[src/rtl/serial_nibble_adder.sv]
// Serial adder: sums two NIBBLES*4-bit operands one nibble per clock through an
// external combinational add_4, rippling the carry through a register.
module serial_nibble_adder #(
  parameter int NIBBLES = 4
) (
  input  logic                 i_clk,
  input  logic                 i_rst_n,
  input  logic                 i_start,
  input  logic [4*NIBBLES-1:0] i_op_a,
  input  logic [4*NIBBLES-1:0] i_op_b,
  input  logic                 i_cin,
  output logic                 o_busy,
  output logic                 o_done,
  output logic [4*NIBBLES-1:0] o_sum,
  output logic                 o_cout,
  output logic                 o_ovf,
  output logic [3:0]           o_add_in_0,
  output logic [3:0]           o_add_in_1,
  output logic                 o_add_cin,
  input  logic [3:0]           i_add_out,
  input  logic                 i_add_cout
);

  localparam int W  = 4 * NIBBLES;
  localparam int IW = (NIBBLES > 1) ? $clog2(NIBBLES) : 1;
  localparam logic [IW-1:0] LAST_IDX = IW'(NIBBLES - 1);

  // state  | meaning
  // S_IDLE | waiting for start; add_4 inputs held at 0
  // S_RUN  | one nibble through add_4 per cycle, carry registered
  // S_DONE | one-cycle done pulse; start ignored
  typedef enum logic [1:0] {
    S_IDLE = 2'd0,
    S_RUN  = 2'd1,
    S_DONE = 2'd2
  } state_t;

  state_t        r_state;
  state_t        w_state_nxt;

  logic [W-1:0]  r_a;
  logic [W-1:0]  r_b;
  logic [W-1:0]  r_sum;
  logic          r_carry;
  logic          r_cout;
  logic          r_ovf;
  logic [IW-1:0] r_idx;

  logic [IW+1:0] w_shift;
  logic [3:0]    w_a_nib;
  logic [3:0]    w_b_nib;
  logic [W-1:0]  w_nib_mask;
  logic [W-1:0]  w_nib_data;
  logic          w_accept;
  logic          w_last;

  assign w_shift    = {r_idx, 2'b00};
  assign w_a_nib    = 4'(r_a >> w_shift);
  assign w_b_nib    = 4'(r_b >> w_shift);
  assign w_nib_mask = W'(4'hF) << w_shift;
  assign w_nib_data = W'(i_add_out) << w_shift;
  assign w_accept   = (r_state == S_IDLE) && i_start;
  assign w_last     = (r_idx == LAST_IDX);

  always_ff @(posedge i_clk or negedge i_rst_n) begin
    if (!i_rst_n) begin
      r_state <= S_IDLE;
    end else begin
      r_state <= w_state_nxt;
    end
  end

  always_comb begin
    w_state_nxt = r_state;
    o_busy      = 1'b0;
    o_done      = 1'b0;
    o_add_in_0  = 4'h0;
    o_add_in_1  = 4'h0;
    o_add_cin   = 1'b0;
    case (r_state)
      S_IDLE: begin
        if (i_start) begin
          w_state_nxt = S_RUN;
        end
      end
      S_RUN: begin
        o_busy     = 1'b1;
        o_add_in_0 = w_a_nib;
        o_add_in_1 = w_b_nib;
        o_add_cin  = r_carry;
        if (w_last) begin
          w_state_nxt = S_DONE;
        end
      end
      S_DONE: begin
        o_done      = 1'b1;
        w_state_nxt = S_IDLE;
      end
      default: begin
        w_state_nxt = S_IDLE;
      end
    endcase
  end

  // sum is deliberately not cleared on accept; nibbles are overwritten in place
  always_ff @(posedge i_clk or negedge i_rst_n) begin
    if (!i_rst_n) begin
      r_a     <= '0;
      r_b     <= '0;
      r_sum   <= '0;
      r_carry <= 1'b0;
      r_cout  <= 1'b0;
      r_ovf   <= 1'b0;
      r_idx   <= '0;
    end else if (w_accept) begin
      r_a     <= i_op_a;
      r_b     <= i_op_b;
      r_carry <= i_cin;
      r_idx   <= '0;
    end else if (r_state == S_RUN) begin
      r_sum   <= (r_sum & ~w_nib_mask) | w_nib_data;
      r_carry <= i_add_cout;
      if (w_last) begin
        r_cout <= i_add_cout;
        r_ovf  <= (r_a[W-1] == r_b[W-1]) && (i_add_out[3] != r_a[W-1]);
      end else begin
        r_idx <= r_idx + 1'b1;
      end
    end
  end

  assign o_sum  = r_sum;
  assign o_cout = r_cout;
  assign o_ovf  = r_ovf;

endmodule

[config.mk]
export PLATFORM = asap7
export DESIGN_NAME = serial_nibble_adder
export DESIGN_NICKNAME = d
export VERILOG_FILES = /design/src/rtl/serial_nibble_adder.sv
export SDC_FILE = /design/constraint.sdc
export NUM_CORES = 1
export LEC_CHECK = 0
export BUFFER_PORTS_ARGS = -buffer_cell BUFx2_ASAP7_75t_R
export CAP_MARGIN = 20
export CELL_PAD_IN_SITES_DETAIL_PLACEMENT = 1
export CELL_PAD_IN_SITES_GLOBAL_PLACEMENT = 1
export CORE_ASPECT_RATIO = 0.75
export CORE_MARGIN = 1.2
export CORE_UTILIZATION = 47
export CORNER = TC
export DETAILED_ROUTE_END_ITERATION = 16
export MAX_ROUTING_LAYER = M5
export PLACE_DENSITY_LB_ADDON = 0.1
export SLEW_MARGIN = 20
export SYNTH_ARGS = -nofsm -noshare
export SYNTH_HDL_FRONTEND = slang
export SYNTH_SLANG_ARGS = --single-unit
[constraint.sdc]
# times in ps, capacitances in fF
create_clock -name i_clk -period 460 [get_ports i_clk]
set_input_delay 0 -clock i_clk [delete_from_list [all_inputs] [get_ports i_clk]]
set_output_delay 0 -clock i_clk [all_outputs]
set_load 5 [all_outputs]
==> impl_metrics.ini <==
[timing]
tightest_slew_ps = 172.0
rsz0062_at_grt = no
clock.fmax_mhz = 2840
final_max_slew_viol_count = 0
post-route-period-util_pct = 76.55
setup_tns_ps = 0
slew_headroom_pct = 46.25
period_needed_ps = 352.1
fin_skew_ps = 3.346
hold_viol_final = 0
finalSetupViolations = 0

[layout]
antennaDiodeCount = 0
fin_area_um2 = 57.65
multi_input_area_um2 = 15.85
most-common-layout-cells = BUFx2 (185), DFFASRHQNx1 (55), TIEHIx1 (55), AO21x1 (45), INVx1 (35)
fillers = 702
syn_to_final_growth_pct = 42.69
sequential_cell_area_um2 = 20.85
drive_above_1_share_pct = 50.89
nNetsFinal = 547
final_common_cell = BUFx2

[synthesis]
synth_comb_area_leader = simple AND/OR/NAND/NOR gates
syn_inst = 275
synth_ff_type = DFFASRHQNx1
async_flop_share_pct = 100.0
syn_area_um2 = 40.40
yosys_warnings = 1
syn_area_per_cell_um2 = 0.1469
synthDistinctLibCells = 29
yosysSeqAreaShare_pct = 51.61
synth-compound-area-share_pct = 19.23
synth-seq-cells = 55
synth_fa_ha_area_share_pct = 0
synth_simple_gate_area_share_pct = 19.99
synth_xor_area_share_pct = 0

[die]
io_pins = 70
fp.dieArea_um2 = 136.7
die_w_um = 13.11
initial_core_util_pct = 48.50
rows = 29
core_area_um2 = 83.30
die_y_um = 10.43

[clocking]
clk_latency_ps = 60
cts_sinks = 55
clk_pin_slew_ps = 31
numCtsBuffers = 5
clk_path_buf_depth = 2
cts_tree = done
htree_levels = 2
clock_tree.root_cell = BUFx4

[worst_setup_path]
ff2ff_path_depth = 4
crit_path_max_fanout = 19
crit_arrival_ps = 352
crit-reg2reg-capture = r_b[9]
reg2reg_slack_ps = 125
start_kind = flip-flop
path_class = flip-flop to primary output
cp.required_ps = 460
end_kind = primary output
regToRegStartpoint = r_state[1]

[route]
viasPerCell = 6.359
drt_first_pass_iters = 4
vias = 3593
routedWlPerCell_um = 2.032
ant_nets = 0
drc = 0
drt_iter0_drc = 118
drt_wl_total_um = 1148

[worst_hold_path]
min_path_cells = 4
whs_endpoint = o_sum[5]
holdCritStartpoint = i_add_out[1]
hold_class = input pin to flip-flop

[grt]
grt_overflow = 0
grt_pass1_wl_um = 1661
grtUsageTotal_pct = 12.18
grt_max_degree = 56
grt_pass1_vias = 3389

[placement]
numPortBuffers = 69
hpwl_um = 618.3
dpl-instance-area_um2 = 47.87
routabilityCongestion = 0.5919

[pwr]
leakage_nw = 39.35
ir_worst_vdd_uv = 6090
power_density_nw_per_um2 = 15190

[job]
cap_violations = 0

[status]
status = complete, no violations
[worst max path at each step]
stage	start	to	slack (ps)
6_report	r_idx[0]	o_add_in_1[2]	108
5_1_grt	r_idx[0]	o_add_in_1[2]	95
4_1_cts	r_idx[0]	o_add_in_0[1]	117
3_5_place_dp	r_state[1]	r_a[8]	166
3_3_place_gp	r_state[1]	r_a[11]	173
2_1_floorplan	r_state[0]	o_sum[10]	238
[cell usage after synthesis (2+ instances only)]
library cell	n	area [um^2]
AND5x1	8	0.9331
AND3x1	4	0.3499
BUFx6f	2	0.2916
NAND2x1	16	1.400
OR4x1	2	0.2041
OR5x1	5	0.5832
OA21x2	15	1.531
OA211x2	17	1.983
DFFASRHQNx1	55	20.85
AND4x1	6	0.6124
BUFx3	7	0.6124
INVx2	3	0.1750
AO21x1	45	3.937
NOR2x1	17	1.487
AND2x2	18	1.575
BUFx2	7	0.5103
INVx1	35	1.531
OR2x2	2	0.1750
[final cells by class]
type	count	area share (%)
sequential	55	36.17
multi-input combinational	161	27.49
timing repair buffer	188	24.48
tie	55	4.173
inverter	40	3.237
tap	58	2.934
clock buffer	7	1.366
clock inverter	1	0.1517
[state kept, by name (all words and copies together), names as in the netlist]
name     count
o_cout       1
o_ovf        1
r_idx        2
r_state      2
o_sum       16
r_b         16
r_carry      1
r_a         16
[power by group]
| group | total [W] | switching, W | internal, W |
|---|---|---|---|
| sequential | 0.000299 | 0.0000606 | 0.000238 |
| clock | 0.0000787 | 0.0000465 | 0.0000322 |
| combinational | 0.000499 | 0.000261 | 0.000238 |
| total | 0.000876 | 0.000368 | 0.000508 |
[layer usage]
layer  wire length [um]  track usage (%)  vias to the layer above  share of wire (%)
M6                    0                -                        0                  0
M4                  126            2.494                       52                 11
M7                    0                -                        -                  0
M2                  383            21.64                     1964                 33
M3                  599            18.90                      246                 52
M1                    -                -                     1331                  -
M5                   39            2.608                        0                3.4
[worst max-delay path, cell delays in order (launching register included)]
cell and delay (ps):
DFFASRHQNx1 116, INVx2 60, OA211x2 61, OA21x2 25
BUFx2 27
[logic make-up (layout without fill, tap and decap cells)]
family                 after synthesis  count (layout)
other                                1              55
and+or+nand+nor                     82              82
DFF                                 55              55
AOI/OAI and AO/OA                   79              79
buffers and inverters               58             236
[per-stage QoR]
step | hold WS (ps) | setup slack (ps) | cells | total power [W] | util, %
final | 2.912 | 107.9 | 565 | 0.0008759 | 69.21
after detailed placement | 24.86 | 166.5 | 440 | 0.0007255 | 57.47
after floorplan | -21.16 | 237.5 | 329 | 0.0006627 | -
after global routing | 2.098 | 94.51 | 565 | 0.0009063 | 69.21
after CTS | -23.31 | 117.1 | 550 | 0.0008582 | 67.44
after global placement | 24.53 | 172.6 | 440 | 0.0007185 | 57.47
[timing repair]
item                      CTS  global route
hold buffers              102            13
resized for setup           0             0
setup buffers               0             0
hold endpoints to repair  104            41
Note: power is estimated with default switching activity, not from simulation.
